<file path="config.mk">
export PLATFORM = ihp-sg13g2
export DESIGN_NAME = uart_core_ex
export DESIGN_NICKNAME = d
export VERILOG_FILES = /design/src/rtl/uart_core_ex.sv
export SDC_FILE = /design/constraint.sdc
export NUM_CORES = 1
export LEC_CHECK = 0
export CAP_MARGIN = 20
export CORE_ASPECT_RATIO = 1.75
export CORE_UTILIZATION = 60
export DETAILED_ROUTE_END_ITERATION = 8
export DONT_BUFFER_PORTS = 1
export GPL_TIMING_DRIVEN = 1
export HOLD_SLACK_MARGIN = 0.03
export MAX_ROUTING_LAYER = Metal4
export PLACE_DENSITY_LB_ADDON = 0.3
export REMOVE_ABC_BUFFERS = 1
export SYNTH_ARGS = -nofsm -noshare
export SYNTH_HDL_FRONTEND = slang
export SYNTH_SLANG_ARGS = --single-unit
</file>
<file path="constraint.sdc">
create_clock -name clk -period 4.9 [get_ports clk]
set_clock_uncertainty 0.2 [all_clocks]
set_input_delay 1.225 -clock clk [delete_from_list [all_inputs] [get_ports clk]]
set_output_delay 1.225 -clock clk [all_outputs]
set_load 0.01 [all_outputs]
</file>
<file path="src/rtl/uart_core_ex.sv">
// uart_core_ex: full-duplex UART with configurable framing, 16x oversampled
// receive, first-word-fall-through RX FIFO and sticky error flags.
//
// TX FSM
//   state     | meaning
//   TX_IDLE   | line high, tx_ready asserted, waiting for tx_valid
//   TX_START  | driving the start bit (low)
//   TX_DATA   | shifting data bits out, LSB first
//   TX_PARITY | driving the parity bit (only when parity is enabled)
//   TX_STOP   | holding the line high for STOP_BITS bit times
//
// RX FSM
//   state     | meaning
//   RX_IDLE   | waiting for a falling edge on the synchronised line
//   RX_START  | start bit, re-checked mid-bit to reject glitches
//   RX_DATA   | sampling data bits mid-bit, LSB first
//   RX_PARITY | sampling and checking the parity bit
//   RX_STOP   | sampling the first stop bit, then push or flag
//   RX_BREAK  | frame error seen, waiting for the line to return high
module uart_core_ex #(
  parameter int DATA_WIDTH    = 8,
  parameter int PARITY_MODE   = 0,
  parameter int STOP_BITS     = 1,
  parameter int RX_FIFO_DEPTH = 4
) (
  input  logic                               clk,
  input  logic                               rst_n,
  input  logic [15:0]                        baud_div,
  input  logic [DATA_WIDTH-1:0]              tx_data,
  input  logic                               tx_valid,
  output logic                               tx_ready,
  output logic                               uart_tx,
  output logic [DATA_WIDTH-1:0]              rx_data,
  output logic                               rx_valid,
  input  logic                               rx_ready,
  input  logic                               uart_rx,
  output logic [$clog2(RX_FIFO_DEPTH):0]     rx_level,
  output logic                               tx_busy,
  output logic                               rx_busy,
  output logic                               frame_error,
  output logic                               parity_error,
  output logic                               overrun_error,
  input  logic                               err_clr
);

  localparam int AW = $clog2(RX_FIFO_DEPTH);
  localparam int LW = AW + 1;
  localparam logic [3:0] LAST_IDX = 4'(DATA_WIDTH - 1);
  localparam logic LAST_STOP = (STOP_BITS == 2);
  localparam logic PAR_ODD = (PARITY_MODE == 2);

  typedef enum logic [2:0] {TX_IDLE, TX_START, TX_DATA, TX_PARITY, TX_STOP} tx_state_t;
  typedef enum logic [2:0] {RX_IDLE, RX_START, RX_DATA, RX_PARITY, RX_STOP, RX_BREAK} rx_state_t;

  logic [1:0]  rst_pipe;
  logic        rst_n_sync;
  logic [15:0] div_m1;

  // Reset asserts immediately and releases two clocks after rst_n rises.
  always_ff @(posedge clk or negedge rst_n) begin
    if (!rst_n) rst_pipe <= 2'b00;
    else        rst_pipe <= {rst_pipe[0], 1'b1};
  end
  assign rst_n_sync = rst_pipe[1];

  // A divisor of zero behaves as one.
  assign div_m1 = (baud_div == 16'd0) ? 16'd0 : baud_div - 16'd1;

  // ---------------------------------------------------------------- TX
  tx_state_t             tx_state_q, tx_state_d;
  logic [15:0]           tx_div_q;
  logic [3:0]            tx_tick_q;
  logic [3:0]            tx_idx_q, tx_idx_d;
  logic [DATA_WIDTH-1:0] tx_shift_q, tx_shift_d;
  logic                  tx_stop_q, tx_stop_d;
  logic                  tx_par_q;
  logic                  uart_tx_q, uart_tx_d;
  logic                  tx_start, tx_tick, tx_bit_end;

  assign tx_start   = (tx_state_q == TX_IDLE) && tx_valid;
  assign tx_tick    = (tx_div_q == 16'd0);
  assign tx_bit_end = tx_tick && (tx_tick_q == 4'd15);

  // TX next-state and next line value; the line itself is registered.
  always_comb begin
    tx_state_d = tx_state_q;
    tx_shift_d = tx_shift_q;
    tx_idx_d   = tx_idx_q;
    tx_stop_d  = tx_stop_q;
    uart_tx_d  = uart_tx_q;
    unique case (tx_state_q)
      TX_IDLE: begin
        if (tx_valid) begin
          tx_state_d = TX_START;
          tx_shift_d = tx_data;
          uart_tx_d  = 1'b0;
        end
      end
      TX_START: begin
        if (tx_bit_end) begin
          tx_state_d = TX_DATA;
          tx_idx_d   = 4'd0;
          uart_tx_d  = tx_shift_q[0];
        end
      end
      TX_DATA: begin
        if (tx_bit_end) begin
          if (tx_idx_q == LAST_IDX) begin
            tx_stop_d = 1'b0;
            if (PARITY_MODE != 0) begin
              tx_state_d = TX_PARITY;
              uart_tx_d  = tx_par_q;
            end else begin
              tx_state_d = TX_STOP;
              uart_tx_d  = 1'b1;
            end
          end else begin
            tx_idx_d   = tx_idx_q + 4'd1;
            tx_shift_d = tx_shift_q >> 1;
            uart_tx_d  = tx_shift_q[1];
          end
        end
      end
      TX_PARITY: begin
        if (tx_bit_end) begin
          tx_state_d = TX_STOP;
          uart_tx_d  = 1'b1;
        end
      end
      TX_STOP: begin
        if (tx_bit_end) begin
          if (tx_stop_q == LAST_STOP) tx_state_d = TX_IDLE;
          else                        tx_stop_d  = 1'b1;
        end
      end
      default: begin
        tx_state_d = TX_IDLE;
        uart_tx_d  = 1'b1;
      end
    endcase
  end

  // TX state register, divider (restarted on handshake) and parity latch.
  always_ff @(posedge clk or negedge rst_n_sync) begin
    if (!rst_n_sync) begin
      tx_state_q <= TX_IDLE;
      tx_div_q   <= 16'd0;
      tx_tick_q  <= 4'd0;
      tx_idx_q   <= 4'd0;
      tx_shift_q <= '0;
      tx_stop_q  <= 1'b0;
      tx_par_q   <= 1'b0;
      uart_tx_q  <= 1'b1;
    end else begin
      tx_state_q <= tx_state_d;
      tx_idx_q   <= tx_idx_d;
      tx_shift_q <= tx_shift_d;
      tx_stop_q  <= tx_stop_d;
      uart_tx_q  <= uart_tx_d;
      if (tx_start) begin
        tx_div_q  <= div_m1;
        tx_tick_q <= 4'd0;
        tx_par_q  <= (^tx_data) ^ PAR_ODD;
      end else if (tx_tick) begin
        tx_div_q  <= div_m1;
        tx_tick_q <= tx_tick_q + 4'd1;
      end else begin
        tx_div_q  <= tx_div_q - 16'd1;
      end
    end
  end

  assign uart_tx  = uart_tx_q;
  assign tx_ready = (tx_state_q == TX_IDLE);
  assign tx_busy  = (tx_state_q != TX_IDLE);

  // ---------------------------------------------------------------- RX
  rx_state_t             rx_state_q, rx_state_d;
  logic                  rx_meta, rx_sync, rx_prev;
  logic [15:0]           rx_div_q;
  logic [3:0]            rx_tick_q;
  logic [3:0]            rx_idx_q, rx_idx_d;
  logic [DATA_WIDTH-1:0] rx_shift_q, rx_shift_d;
  logic                  rx_par_bad_q, rx_par_bad_d;
  logic                  rx_push_q, rx_push_d;
  logic                  set_fe, set_pe, set_oe;
  logic                  rx_fall, rx_tick, rx_sample, rx_bit_end;

  assign rx_fall    = rx_prev && !rx_sync;
  assign rx_tick    = (rx_div_q == 16'd0);
  assign rx_sample  = rx_tick && (rx_tick_q == 4'd7);
  assign rx_bit_end = rx_tick && (rx_tick_q == 4'd15);

  // Two-flop synchroniser plus a delayed copy for falling-edge detection.
  always_ff @(posedge clk or negedge rst_n_sync) begin
    if (!rst_n_sync) begin
      rx_meta <= 1'b1;
      rx_sync <= 1'b1;
      rx_prev <= 1'b1;
    end else begin
      rx_meta <= uart_rx;
      rx_sync <= rx_meta;
      rx_prev <= rx_sync;
    end
  end

  // RX next-state, mid-bit sampling and frame/parity verdicts.
  always_comb begin
    rx_state_d   = rx_state_q;
    rx_idx_d     = rx_idx_q;
    rx_shift_d   = rx_shift_q;
    rx_par_bad_d = rx_par_bad_q;
    rx_push_d    = 1'b0;
    set_fe       = 1'b0;
    set_pe       = 1'b0;
    unique case (rx_state_q)
      RX_IDLE: begin
        if (rx_fall) begin
          rx_state_d   = RX_START;
          rx_par_bad_d = 1'b0;
        end
      end
      RX_START: begin
        if (rx_sample && rx_sync) begin
          rx_state_d = RX_IDLE;
        end else if (rx_bit_end) begin
          rx_state_d = RX_DATA;
          rx_idx_d   = 4'd0;
        end
      end
      RX_DATA: begin
        if (rx_sample) rx_shift_d = {rx_sync, rx_shift_q[DATA_WIDTH-1:1]};
        if (rx_bit_end) begin
          if (rx_idx_q == LAST_IDX) rx_state_d = (PARITY_MODE != 0) ? RX_PARITY : RX_STOP;
          else                      rx_idx_d   = rx_idx_q + 4'd1;
        end
      end
      RX_PARITY: begin
        if (rx_sample) begin
          rx_par_bad_d = (rx_sync != ((^rx_shift_q) ^ PAR_ODD));
          set_pe       = rx_par_bad_d;
        end
        if (rx_bit_end) rx_state_d = RX_STOP;
      end
      RX_STOP: begin
        if (rx_sample) begin
          if (!rx_sync) begin
            set_fe     = 1'b1;
            rx_state_d = RX_BREAK;
          end else begin
            rx_state_d = RX_IDLE;
            rx_push_d  = !rx_par_bad_q;
          end
        end
      end
      RX_BREAK: begin
        if (rx_sync) rx_state_d = RX_IDLE;
      end
      default: rx_state_d = RX_IDLE;
    endcase
  end

  // RX state register and divider, restarted on the start-bit edge.
  always_ff @(posedge clk or negedge rst_n_sync) begin
    if (!rst_n_sync) begin
      rx_state_q   <= RX_IDLE;
      rx_div_q     <= 16'd0;
      rx_tick_q    <= 4'd0;
      rx_idx_q     <= 4'd0;
      rx_shift_q   <= '0;
      rx_par_bad_q <= 1'b0;
      rx_push_q    <= 1'b0;
    end else begin
      rx_state_q   <= rx_state_d;
      rx_idx_q     <= rx_idx_d;
      rx_shift_q   <= rx_shift_d;
      rx_par_bad_q <= rx_par_bad_d;
      rx_push_q    <= rx_push_d;
      if ((rx_state_q == RX_IDLE) && rx_fall) begin
        rx_div_q  <= div_m1;
        rx_tick_q <= 4'd0;
      end else if (rx_tick) begin
        rx_div_q  <= div_m1;
        rx_tick_q <= rx_tick_q + 4'd1;
      end else begin
        rx_div_q  <= rx_div_q - 16'd1;
      end
    end
  end

  assign rx_busy = (rx_state_q == RX_START) || (rx_state_q == RX_DATA) ||
                   (rx_state_q == RX_PARITY) || (rx_state_q == RX_STOP);

  // ---------------------------------------------------------------- FIFO
  logic [DATA_WIDTH-1:0] fifo_mem [RX_FIFO_DEPTH];
  logic [AW-1:0]         wr_ptr_q, rd_ptr_q;
  logic [LW-1:0]         count_q;
  logic                  fifo_full, do_pop, do_push;

  // rx_shift_q is stable in the cycle after the stop sample, so it is the push data.
  assign fifo_full = (count_q == LW'(RX_FIFO_DEPTH));
  assign do_pop    = rx_valid && rx_ready;
  assign do_push   = rx_push_q && (!fifo_full || do_pop);
  assign set_oe    = rx_push_q && fifo_full && !do_pop;

  // FIFO storage; contents are don't-care until written.
  always_ff @(posedge clk) begin
    if (do_push) fifo_mem[wr_ptr_q] <= rx_shift_q;
  end

  // FIFO pointers and occupancy.
  always_ff @(posedge clk or negedge rst_n_sync) begin
    if (!rst_n_sync) begin
      wr_ptr_q <= '0;
      rd_ptr_q <= '0;
      count_q  <= '0;
    end else begin
      if (do_push) wr_ptr_q <= wr_ptr_q + AW'(1);
      if (do_pop)  rd_ptr_q <= rd_ptr_q + AW'(1);
      if (do_push && !do_pop)      count_q <= count_q + LW'(1);
      else if (do_pop && !do_push) count_q <= count_q - LW'(1);
    end
  end

  assign rx_valid = (count_q != '0);
  assign rx_level = count_q;
  assign rx_data  = rx_valid ? fifo_mem[rd_ptr_q] : '0;

  // Sticky error flags; a new error in the same cycle as err_clr wins.
  always_ff @(posedge clk or negedge rst_n_sync) begin
    if (!rst_n_sync) begin
      frame_error   <= 1'b0;
      parity_error  <= 1'b0;
      overrun_error <= 1'b0;
    end else begin
      if (set_fe)       frame_error   <= 1'b1;
      else if (err_clr) frame_error   <= 1'b0;
      if (set_pe)       parity_error  <= 1'b1;
      else if (err_clr) parity_error  <= 1'b0;
      if (set_oe)       overrun_error <= 1'b1;
      else if (err_clr) overrun_error <= 1'b0;
    end
  end

endmodule

</file>
==> impl_metrics.env, run 1 <==
export IMPL_io_buffers=0
export IMPL_fanout_violations=1
export IMPL_grtUsageTotal_pct=12.2
export IMPL_worstSkewPairLatency_ns=0.37
export IMPL_crit_path_start_kind="flip-flop"
export IMPL_detail_route_antenna_nets=0
export IMPL_synth_flop_cell="dfrbpq_1"
export IMPL_wl_um=19200
export IMPL_fin_util_pct=70.2
export IMPL_end_kind="primary output"
export IMPL_grt_max_degree=17
export IMPL_path_clk_slew_ns=0.02
export IMPL_root_buffer="buf_8"
export IMPL_post_drt_via_cell_ratio=6.61
export IMPL_violations="fanout limit"
export IMPL_htreeDepth=5
export IMPL_period_share_pct=56.6
export IMPL_crit_required_ns=3.47
export IMPL_grt_overflow_total=0
export IMPL_ys_types=38
export IMPL_grt_pass1_vias=4665
export IMPL_worst_pin_slew_ns=0.552
export IMPL_critPathArrivalTime_ns=1.35
export IMPL_leakage_nw=460
export IMPL_outcome="finished with violations"
export IMPL_grt_first_pass_wirelength_um=31200
export IMPL_grt_antenna_before_repair=0
export IMPL_clock_sinks=120
export IMPL_numCtsBuffers=49
export IMPL_synth_area_mm2=0.0118
export IMPL_via_count=4628
export IMPL_core_mm2=0.0192
export IMPL_place_inst=641
export IMPL_wl_per_cell_um=27.5
export IMPL_drtIter0Drc=278
export IMPL_drc=0
export IMPL_io_pins=49
export IMPL_fin_cells=700
export IMPL_fp_dieW_um=141
export IMPL_dieArea_mm2=0.0312
export IMPL_ys_seq_area_share_pct=49.7
export IMPL_dr_pass1_iters=5
export IMPL_fin_tns_setup_ns=0
export IMPL_maxCapViolations=0
export IMPL_areaGrowthSynthToFinish_pct=13.8
export IMPL_setup_viol=0
export IMPL_diodes=0
export IMPL_hp_class="flip-flop to flip-flop"
export IMPL_timing_fmax_ghz=0.361
export IMPL_rows=48
export IMPL_syn_area_per_cell_um2=19.1
export IMPL_ys_warn_count=1
export IMPL_cts_tree="built"
export IMPL_period_minus_slack_ns=2.77
export IMPL_fin_nets=724
export IMPL_worst_path_max_fanout=8
export IMPL_num_tap_cells=0
export IMPL_finalHoldViolations=0
export IMPL_rsz0062_at_grt="false"
export IMPL_placed_cell_area_mm2=0.0119
export IMPL_place_gp_congestion=0.642
export IMPL_relSlewSlack_pct=78.0
export IMPL_die_h_um=221
export IMPL_crit_type="flip-flop to primary output"
export IMPL_postLayoutCellArea_mm2=0.0135
export IMPL_irDropWorstVdd_uv=5400
export IMPL_ys_ff_latch=120
export IMPL_initial_utilization_pct=61.7
export IMPL_slew_viol_final=0
export IMPL_p_per_area_mw_per_mm2=236
export IMPL_dp_hpwl_um=14200
export IMPL_syn_inst=619
export IMPL_drive_gt1_share_pct=10.0
export IMPL_hold_slack_ns=0.0676
export IMPL_cts_buffer_depth=3
stage by stage:
stage          worst slack [ns]  total power, W
2_1_floorplan              2.28         0.00177
3_3_place_gp               2.28         0.00182
3_5_place_dp               2.23         0.00184
4_1_cts                    2.09         0.00319
5_1_grt                    2.02         0.00328
6_report                   2.13         0.00318
path summary, 6_finish.rpt:
check	start	endpoint	slack (ns)	depth (start not counted)
max in group asynchronous	rst_pipe[1]	tx_div_q[0]	3.53	3
setup reg to reg	rx_div_q[0]	rx_div_q[0]	2.74	7
hold / removal	rx_idx_q[3]	rx_idx_q[3]	0.07	2
hold reg to reg	rx_idx_q[3]	rx_idx_q[3]	0.07	2
min in group asynchronous	rst_pipe[1]	rx_div_q[13]	0.25	0
setup / recovery	rd_ptr_q[0]	rx_data[6]	2.13	3
power by group:
group          internal [W]  switching, W
sequential          0.00146     0.0000622
combinational      0.000186      0.000126
clock              0.000970      0.000377
kinds of logic after synthesis:
kind of cell	count (synthesis)	share of synthesized area, %
other cells	1	0.0614
xor+xnor	46	5.65
compound gates	64	5.31
flops	120	49.7
mux	97	16.3
simple gates	226	18.4
buf+inv	65	4.59
routing by layer:
metal / vias up / wire [um] / track usage [%]
Metal4: 0 / 658 / 0.133
Metal1: 2383 / - / -
Metal3: 109 / 6750 / 10.9
Metal2: 2136 / 11800 / 26.0
Metal5: - / 0 / -
area by class of cell:
cell class | count | area (um2)
Multi-Input combinational cell | 433 | 5400
Sequential cell | 120 | 5880
Timing Repair Buffer | 34 | 265
Clock buffer | 49 | 1500
Tie cell | 33 | 240
Inverter | 23 | 125
Clock inverter | 8 | 43.5
Fill cell | 810 | 5700
critical path, cell delays in order (launching register included):
cell and delay, ns:
dfrbpq_1 0.20, buf_1 0.35, mux4_1 0.32, nor2b_1 0.11
cell usage after synthesis, drive strengths merged, types with 2 or more instances:
cell / count / area share (%)
nor3: 18 / 1.6
and3: 4 / 0.43
nand3: 23 / 1.8
nand3b: 7 / 0.75
inv: 23 / 1.1
and2: 10 / 0.77
mux4: 8 / 2.6
or3: 10 / 1.1
nor2b: 24 / 1.9
buf: 42 / 3.5
o21ai: 28 / 2.1
nor2: 49 / 3.0
xnor2: 29 / 3.6
nand4: 9 / 0.83
nand2: 28 / 1.8
a21oi: 25 / 2.0
nor4: 16 / 2.0
a221oi: 2 / 0.25
a22oi: 4 / 0.37
dfrbpq: 120 / 50
xor2: 17 / 2.1
nand2b: 14 / 1.1
or2: 7 / 0.54
a21o: 5 / 0.54
or4: 6 / 0.74
mux2: 89 / 14
registers in the layout, summed over array words and instances, names as in the netlist, 4 cells and up:
| name | count |
|---|---|
| fifo_mem | 32 |
| rx_div_q | 16 |
| tx_div_q | 16 |
| rx_shift_q | 8 |
| tx_shift_q | 8 |
| rx_idx_q | 4 |
| rx_tick_q | 4 |
| tx_idx_q | 4 |
| tx_tick_q | 4 |
layout by cell type (no fill, tap or decap), drive strengths merged:
cell type	synthesis	layout
or4	6	6
a22oi	4	4
buf	42	81
dfrbpq	120	120
nor3	18	18
nor2b	24	24
nand2b	14	14
mux4	8	8
dlygate4sd3	0	2
tiehi	1	33
nand4	9	9
nand3	23	23
nand2	28	28
mux2	89	89
xor2	17	17
a21oi	25	25
and4	1	1
xnor2	29	29
nand3b	7	7
and2	10	10
or3	10	10
o21ai	28	28
or2	7	7
nor4	16	16
a221oi	2	2
a21o	5	5
and3	4	4
nor2	49	49
inv	23	31
what timing repair did:
item | in CTS | in global routing
hold buffers | 2 | 0
setup buffers | 0 | 0
endpoints found under the hold margin | 2 | 0
resized for setup | 0 | 0
No activity file was read; power rests on OpenSTA's default activity.
==> inputs of run 2 (changes only) <==
- ABC_AREA: not set -> 1
- CORE_UTILIZATION: 60 -> 56
- clock period: 4.9 -> 2.4 ns (I/O delays scaled with it)
==> run 2 against run 1 <==
The flow still finishes with violations (fanout limit). Sequential share of layout area is 0.34 points higher. Global-route usage is 0.36 points lower. Critical path depth is 13 higher. Synthesized cell count is 17% higher. Register-to-register slack worse by 2.6 ns. Non-clock buffer count is 55 higher. Clock power is 100% higher. Via count is 12% higher. Largest cell class unchanged. Largest power group unchanged.
==> impl_metrics.env, run 2 <==
export IMPL_wl_um=18900
export IMPL_hold_slack_ns=0.0666
export IMPL_use_metal3_pct=11.0
export IMPL_path_clk_slew_ns=0.02
export IMPL_rows=48
export IMPL_hp_class="flip-flop to flip-flop"
export IMPL_end_kind="flip-flop"
export IMPL_ys_types=31
export IMPL_setup_viol=0
export IMPL_crit_type="flip-flop to flip-flop"
export IMPL_irDropWorstVdd_uv=7300
export IMPL_relSlewSlack_pct=85.5
export IMPL_synth_top_area_cell="dfrbpq_1"
export IMPL_ys_seq_area_share_pct=53.3
export IMPL_dp_hpwl_um=14100
export IMPL_grtUsagemetal2_pct=24.6
export IMPL_num_tap_cells=0
export IMPL_core_mm2=0.0192
export IMPL_grtUsageTotal_pct=11.8
export IMPL_grt_max_degree=17
export IMPL_crit_path_start_kind="flip-flop"
export IMPL_wl_per_cell_um=21.6
export IMPL_reg_top3="fifo_mem: 32 flops, rx_div_q: 16 flops, tx_div_q: 16 flops"
export IMPL_worst_path_max_fanout=8
export IMPL_period_minus_slack_ns=2.24
export IMPL_grt_overflow_total=0
export IMPL_most_common_layout_cells="dfrbpq_1 (120), nand2_1 (110), o21ai_1 (97), inv_1 (95), buf_1 (74)"
export IMPL_syn_area_per_cell_um2=15.2
export IMPL_drive_gt1_share_pct=9.91
export IMPL_final_common_cell="dfrbpq_1"
export IMPL_clock_sinks=120
export IMPL_postLayoutCellArea_mm2=0.0134
export IMPL_crit_required_ns=2.43
export IMPL_drtIter0Drc=244
export IMPL_fanout_violations=1
export IMPL_place_gp_congestion=0.642
export IMPL_via_count=5162
export IMPL_leakage_nw=456
export IMPL_fin_util_pct=69.7
export IMPL_diodes=0
export IMPL_finalHoldViolations=0
export IMPL_synth_top_cell_area_share_pct=53.3
export IMPL_dieArea_mm2=0.0311
export IMPL_synth_common_cells="dfrbpq_1 (120), nand2_1 (110), o21ai_1 (97)"
export IMPL_die_h_um=221
export IMPL_largest_reg_flops=32
export IMPL_critPathArrivalTime_ns=2.27
export IMPL_areaGrowthSynthToFinish_pct=21.0
export IMPL_post_drt_via_cell_ratio=5.88
export IMPL_root_buffer="buf_8"
export IMPL_synth_area_mm2=0.0110
export IMPL_synth_most_common_cell="dfrbpq_1"
export IMPL_detail_route_antenna_nets=0
export IMPL_use_metal4_pct=0.192
export IMPL_grt_pass1_vias=5052
export IMPL_io_pins=49
export IMPL_fp_dieW_um=141
export IMPL_placed_cell_area_mm2=0.0116
export IMPL_grt_antenna_before_repair=0
export IMPL_worst_pin_slew_ns=0.364
export IMPL_cts_buffer_depth=3
export IMPL_slew_viol_final=0
export IMPL_numCtsBuffers=49
export IMPL_top_usage_layer="Metal2"
export IMPL_violations="fanout limit"
export IMPL_worstSkewPairLatency_ns=0.36
export IMPL_ys_warn_count=1
export IMPL_largest_register="fifo_mem"
export IMPL_syn_inst=726
export IMPL_synth_flop_cell="dfrbpq_1"
export IMPL_ys_ff_latch=120
export IMPL_htreeDepth=5
export IMPL_worst_r2r_path_depth=16
export IMPL_timing_fmax_ghz=0.447
export IMPL_grt_first_pass_wirelength_um=30900
export IMPL_fin_nets=902
export IMPL_fin_total_pwr_w=0.00653
export IMPL_drc=0
export IMPL_period_share_pct=93.3
export IMPL_dr_pass1_iters=5
export IMPL_maxCapViolations=0
export IMPL_initial_utilization_pct=57.6
export IMPL_io_buffers=0
export IMPL_nFillCells=885
export IMPL_synth_area_top_cells="dfrbpq_1 (53%), o21ai_1 (8.0%), nand2_1 (7.2%)"
export IMPL_holdPathStages=1
export IMPL_outcome="finished with violations"
export IMPL_fin_tns_setup_ns=0
export IMPL_p_per_area_mw_per_mm2=489
export IMPL_cts_tree="built"
[run 2: cell count changes after synthesis, moves of 9 or more]
| cell | delta |
|---|---|
| mux2_1 | -81 |
| a21oi_1 | +39 |
| xor2_1 | -11 |
| nor2_1 | +9 |
| o21ai_1 | +69 |
| nand2b_1 | +16 |
| inv_1 | +64 |
| or3_1 | -10 |
| nand2_1 | +85 |
[run 2: cell type report]
| class | instances | area, um2 | area share [%] |
|---|---|---|---|
| timing repair buffer | 89 | 724 | 5.42 |
| clock inverter | 8 | 43.5 | 0.326 |
| clock buffer | 49 | 1500 | 11.3 |
| sequential | 120 | 5880 | 44.0 |
| tie | 33 | 240 | 1.79 |
| inverter | 88 | 481 | 3.60 |
| multi-input combinational | 491 | 4480 | 33.6 |
[run 2: logic make-up after synthesis]
| family | synth area share, % |
|---|---|
| simple gates | 22.2 |
| compound gates | 14.0 |
| flops | 53.3 |
| buf+inv | 6.18 |
| xor+xnor | 3.82 |
| mux | 0.493 |
| other cells | 0.0658 |
[run 2: worst max-delay path, stage by stage (launching register included)]
cell and delay [ns]:
dfrbpq_1 0.22, nor3_2 0.13, nand2b_1 0.11, nor2_2 0.09, nand2b_1 0.09, nor2_2 0.07, nand3_1 0.12, nor3_2 0.14
nand3_1 0.16, nor3_2 0.15, buf_1 0.10, nor2_1 0.05, nor2b_1 0.10, buf_8 0.11, buf_1 0.15, nand2_1 0.08
o21ai_1 0.05
[run 2: report_power, final]
| group | internal, W | switching, W | total, W |
|---|---|---|---|
| registers | 0.00292 | 0.000113 | 0.00304 |
| logic | 0.000269 | 0.000490 | 0.000759 |
| clock network | 0.00198 | 0.000756 | 0.00274 |
| total | 0.00517 | 0.00136 | 0.00653 |
[run 2: path summary, 6_finish.rpt]
kind,startpoint,to,slack (ns)
max,tx_div_q[0],tx_div_q[0],0.16
max reg2reg,tx_div_q[0],tx_div_q[0],0.16
min in group asynchronous,rst_n,rst_pipe[0],0.14
min reg2reg,rx_par_bad_q,rx_push_q,0.07
max in group asynchronous,rst_pipe[1],rx_sync,1.09
min,rx_par_bad_q,rx_push_q,0.07
[run 2: repair_timing]
action                                  CTS  global route
hold buffers                              2             0
setup buffers                             1            12
endpoints found under the setup margin    9            48
resized for setup                         0             6
hold endpoints to repair                  2             0
pin swaps                                 1             9
[run 2: per-layer routing]
metal | wire [um] | vias to the layer above
Metal5 | 0 | -
Metal4 | 690 | 0
Metal3 | 6610 | 122
Metal2 | 11600 | 2307
Metal1 | - | 2733
[run 2: per-stage QoR]
stage | setup slack (ns) | cells
2_1_floorplan | -0.153 | 732
3_3_place_gp | -0.0302 | 806
3_5_place_dp | -0.118 | 806
4_1_cts | 0.0452 | 866
5_1_grt | -0.0404 | 878
6_report | 0.162 | 878
==> inputs of run 3 (changes only) <==
- CORE_ASPECT_RATIO: 1.75 -> not set
==> run 3 against run 2 <==
The flow still finishes with violations (fanout limit). Clock-buffer cell count unchanged. Sequential power about the same. Sequential share of layout area decreased by 0.24 points. Largest cell class unchanged.
==> impl_metrics.env, run 3 (synthesis gave the netlist of run 2 again) <==
export IMPL_core_mm2=0.0190
export IMPL_dieArea_mm2=0.0308
export IMPL_crit_required_ns=2.44
export IMPL_crit_path_start_kind="flip-flop"
export IMPL_period_minus_slack_ns=2.36
export IMPL_largest_register="fifo_mem"
export IMPL_rr_startpoint="tx_div_q[2]"
export IMPL_path_clk_slew_ns=0.02
export IMPL_io_buffers=0
export IMPL_reg_top3="fifo_mem: 32 flops, rx_div_q: 16 flops, tx_div_q: 16 flops"
export IMPL_io_pins=49
export IMPL_htreeDepth=5
export IMPL_drtIter0Drc=251
export IMPL_p_clk_share_pct=42.0
export IMPL_rsz0062_at_grt="true"
export IMPL_most_common_layout_cells="dfrbpq_1 (117), nand2_1 (108), o21ai_1 (97), inv_1 (94), buf_1 (70)"
export IMPL_numCtsBuffers=49
export IMPL_period_share_pct=98.1
export IMPL_finalHoldViolations=0
export IMPL_diodes=0
export IMPL_worstHoldStart="rx_par_bad_q"
export IMPL_dr_pass1_iters=4
export IMPL_crit_type="flip-flop to flip-flop"
export IMPL_largest_reg_flops=32
export IMPL_grt_first_pass_wirelength_um=29900
export IMPL_fanout_violations=1
export IMPL_cts_tree="built"
export IMPL_maxCapViolations=0
export IMPL_worstSkewPairLatency_ns=0.36
export IMPL_postLayoutSetupSlackWorst_ns=0.0449
export IMPL_outcome="finished with violations"
export IMPL_relSlewSlack_pct=88.9
export IMPL_critPathArrivalTime_ns=2.39
export IMPL_dp_slack_ns=-0.142
export IMPL_detail_route_antenna_nets=0
export IMPL_worst_path_max_fanout=8
export IMPL_areaGrowthSynthToFinish_pct=21.8
export IMPL_initial_utilization_pct=58.0
export IMPL_final_common_cell="dfrbpq_1"
export IMPL_die_h_um=175
export IMPL_wl_um=18400
export IMPL_slew_viol_final=0
export IMPL_fin_nets=900
export IMPL_hp_class="flip-flop to flip-flop"
export IMPL_fp_dieW_um=175
export IMPL_grt_antenna_before_repair=0
export IMPL_timing_fmax_ghz=0.425
export IMPL_rows=36
export IMPL_post_drt_via_cell_ratio=5.78
export IMPL_drive_gt1_share_pct=11.4
export IMPL_end_kind="flip-flop"
export IMPL_worst_pin_slew_ns=0.279
export IMPL_grt_max_degree=17
export IMPL_place_gp_congestion=0.605
export IMPL_violations="fanout limit"
export IMPL_irDropWorstVdd_uv=12100
export IMPL_r2r_end="tx_shift_q[5]"
export IMPL_rrSetupSlack_ns=0.04
export IMPL_cts_buffer_depth=3
export IMPL_leakage_nw=442
export IMPL_swShare_pct=20.7
export IMPL_grt_overflow_total=0
export IMPL_grt_pass1_vias=5176
export IMPL_setup_viol=0
export IMPL_pwr_share_comb_pct=11.6
export IMPL_switchingPower_w=0.00135
export IMPL_dp_hpwl_um=13200
export IMPL_p_seq_share_pct=46.3
export IMPL_drc=0
export IMPL_root_buffer="buf_8"
export IMPL_fin_util_pct=70.7
export IMPL_via_count=5065
export IMPL_p_per_area_mw_per_mm2=487
export IMPL_startpoint="tx_div_q[2]"
export IMPL_clock_sinks=120
export IMPL_grtUsageTotal_pct=11.3
export IMPL_wl_per_cell_um=21.0
export IMPL_worst_r2r_path_depth=16
export IMPL_power_internal_w=0.00519
export IMPL_cp_endpoint="tx_shift_q[5]"
export IMPL_num_tap_cells=0
[run 3: how the worst min path moves through the flow]
stage	end	depth (start not counted)	slack [ns]
6_report	rx_push_q	1	0.06
5_1_grt	rx_meta	1	0.07
4_1_cts	rx_push_q	1	0.06
3_5_place_dp	rst_pipe[1]	0	-0.01
3_3_place_gp	rx_sync	0	-0.01
2_1_floorplan	rst_pipe[1]	0	-0.02
[run 3: what timing repair did]
item / in CTS / in global routing
setup buffers: 0 / 12
hold endpoints to repair: 2 / 0
hold buffers: 2 / 0
gates resized for setup: 0 / 22
setup endpoints to repair: 0 / 40
[run 3: power groups by stage]
| stage | clock, W | combinational, W | sequential, W |
|---|---|---|---|
| 3_3_place_gp | 0 | 0.000722 | 0.00304 |
| 4_1_cts | 0.00277 | 0.000761 | 0.00303 |
| 6_report | 0.00275 | 0.000761 | 0.00303 |
| 2_1_floorplan | 0 | 0.000530 | 0.00304 |
| 5_1_grt | 0.00289 | 0.000866 | 0.00305 |
| 3_5_place_dp | 0 | 0.000752 | 0.00305 |
[run 3: final cells by class]
type                    instances  area [um2]
flip-flops and latches        120        5880
fillers                       880        5570
tie cells                      33         240
clock buffers                  49        1500
repair buffers                 87         775
multi-input cells             491        4510
inverters                      88         483
clock inverters                 8        43.5
[run 3: routing by layer]
metal / GRT usage [%] / vias up / routed length (um)
Metal1: - / 2706 / -
Metal2: 21.1 / 2270 / 10200
Metal3: 12.4 / 89 / 7770
Metal4: 0.0735 / 0 / 453
Metal5: - / - / 0
[run 3: critical path: stages (launching register included)]
cell	delay, ns
dfrbpq_2	0.18
nor3_2	0.14
nand2b_1	0.13
nor2_2	0.09
nand2b_1	0.09
nor2_2	0.11
nand3_1	0.15
nor3_2	0.15
nand3_1	0.16
nor3_2	0.15
nand3_1	0.12
buf_2	0.12
a21oi_2	0.09
nand2_2	0.13
buf_8	0.12
nor2_2	0.05
a21oi_1	0.03
[run 3: through the flow]
stage	hold WS, ns	area, um2	total power (W)	std cells	TNS [ns]
6_report	0.0629	13400	0.00654	876	0
5_1_grt	0.0673	13400	0.00680	876	-1.25
4_1_cts	0.0640	13300	0.00657	864	0
3_5_place_dp	-0.0146	11700	0.00380	805	-3.07
3_3_place_gp	-0.00997	11700	0.00376	805	-0.000292
2_1_floorplan	-0.0164	11100	0.00357	732	-3.42
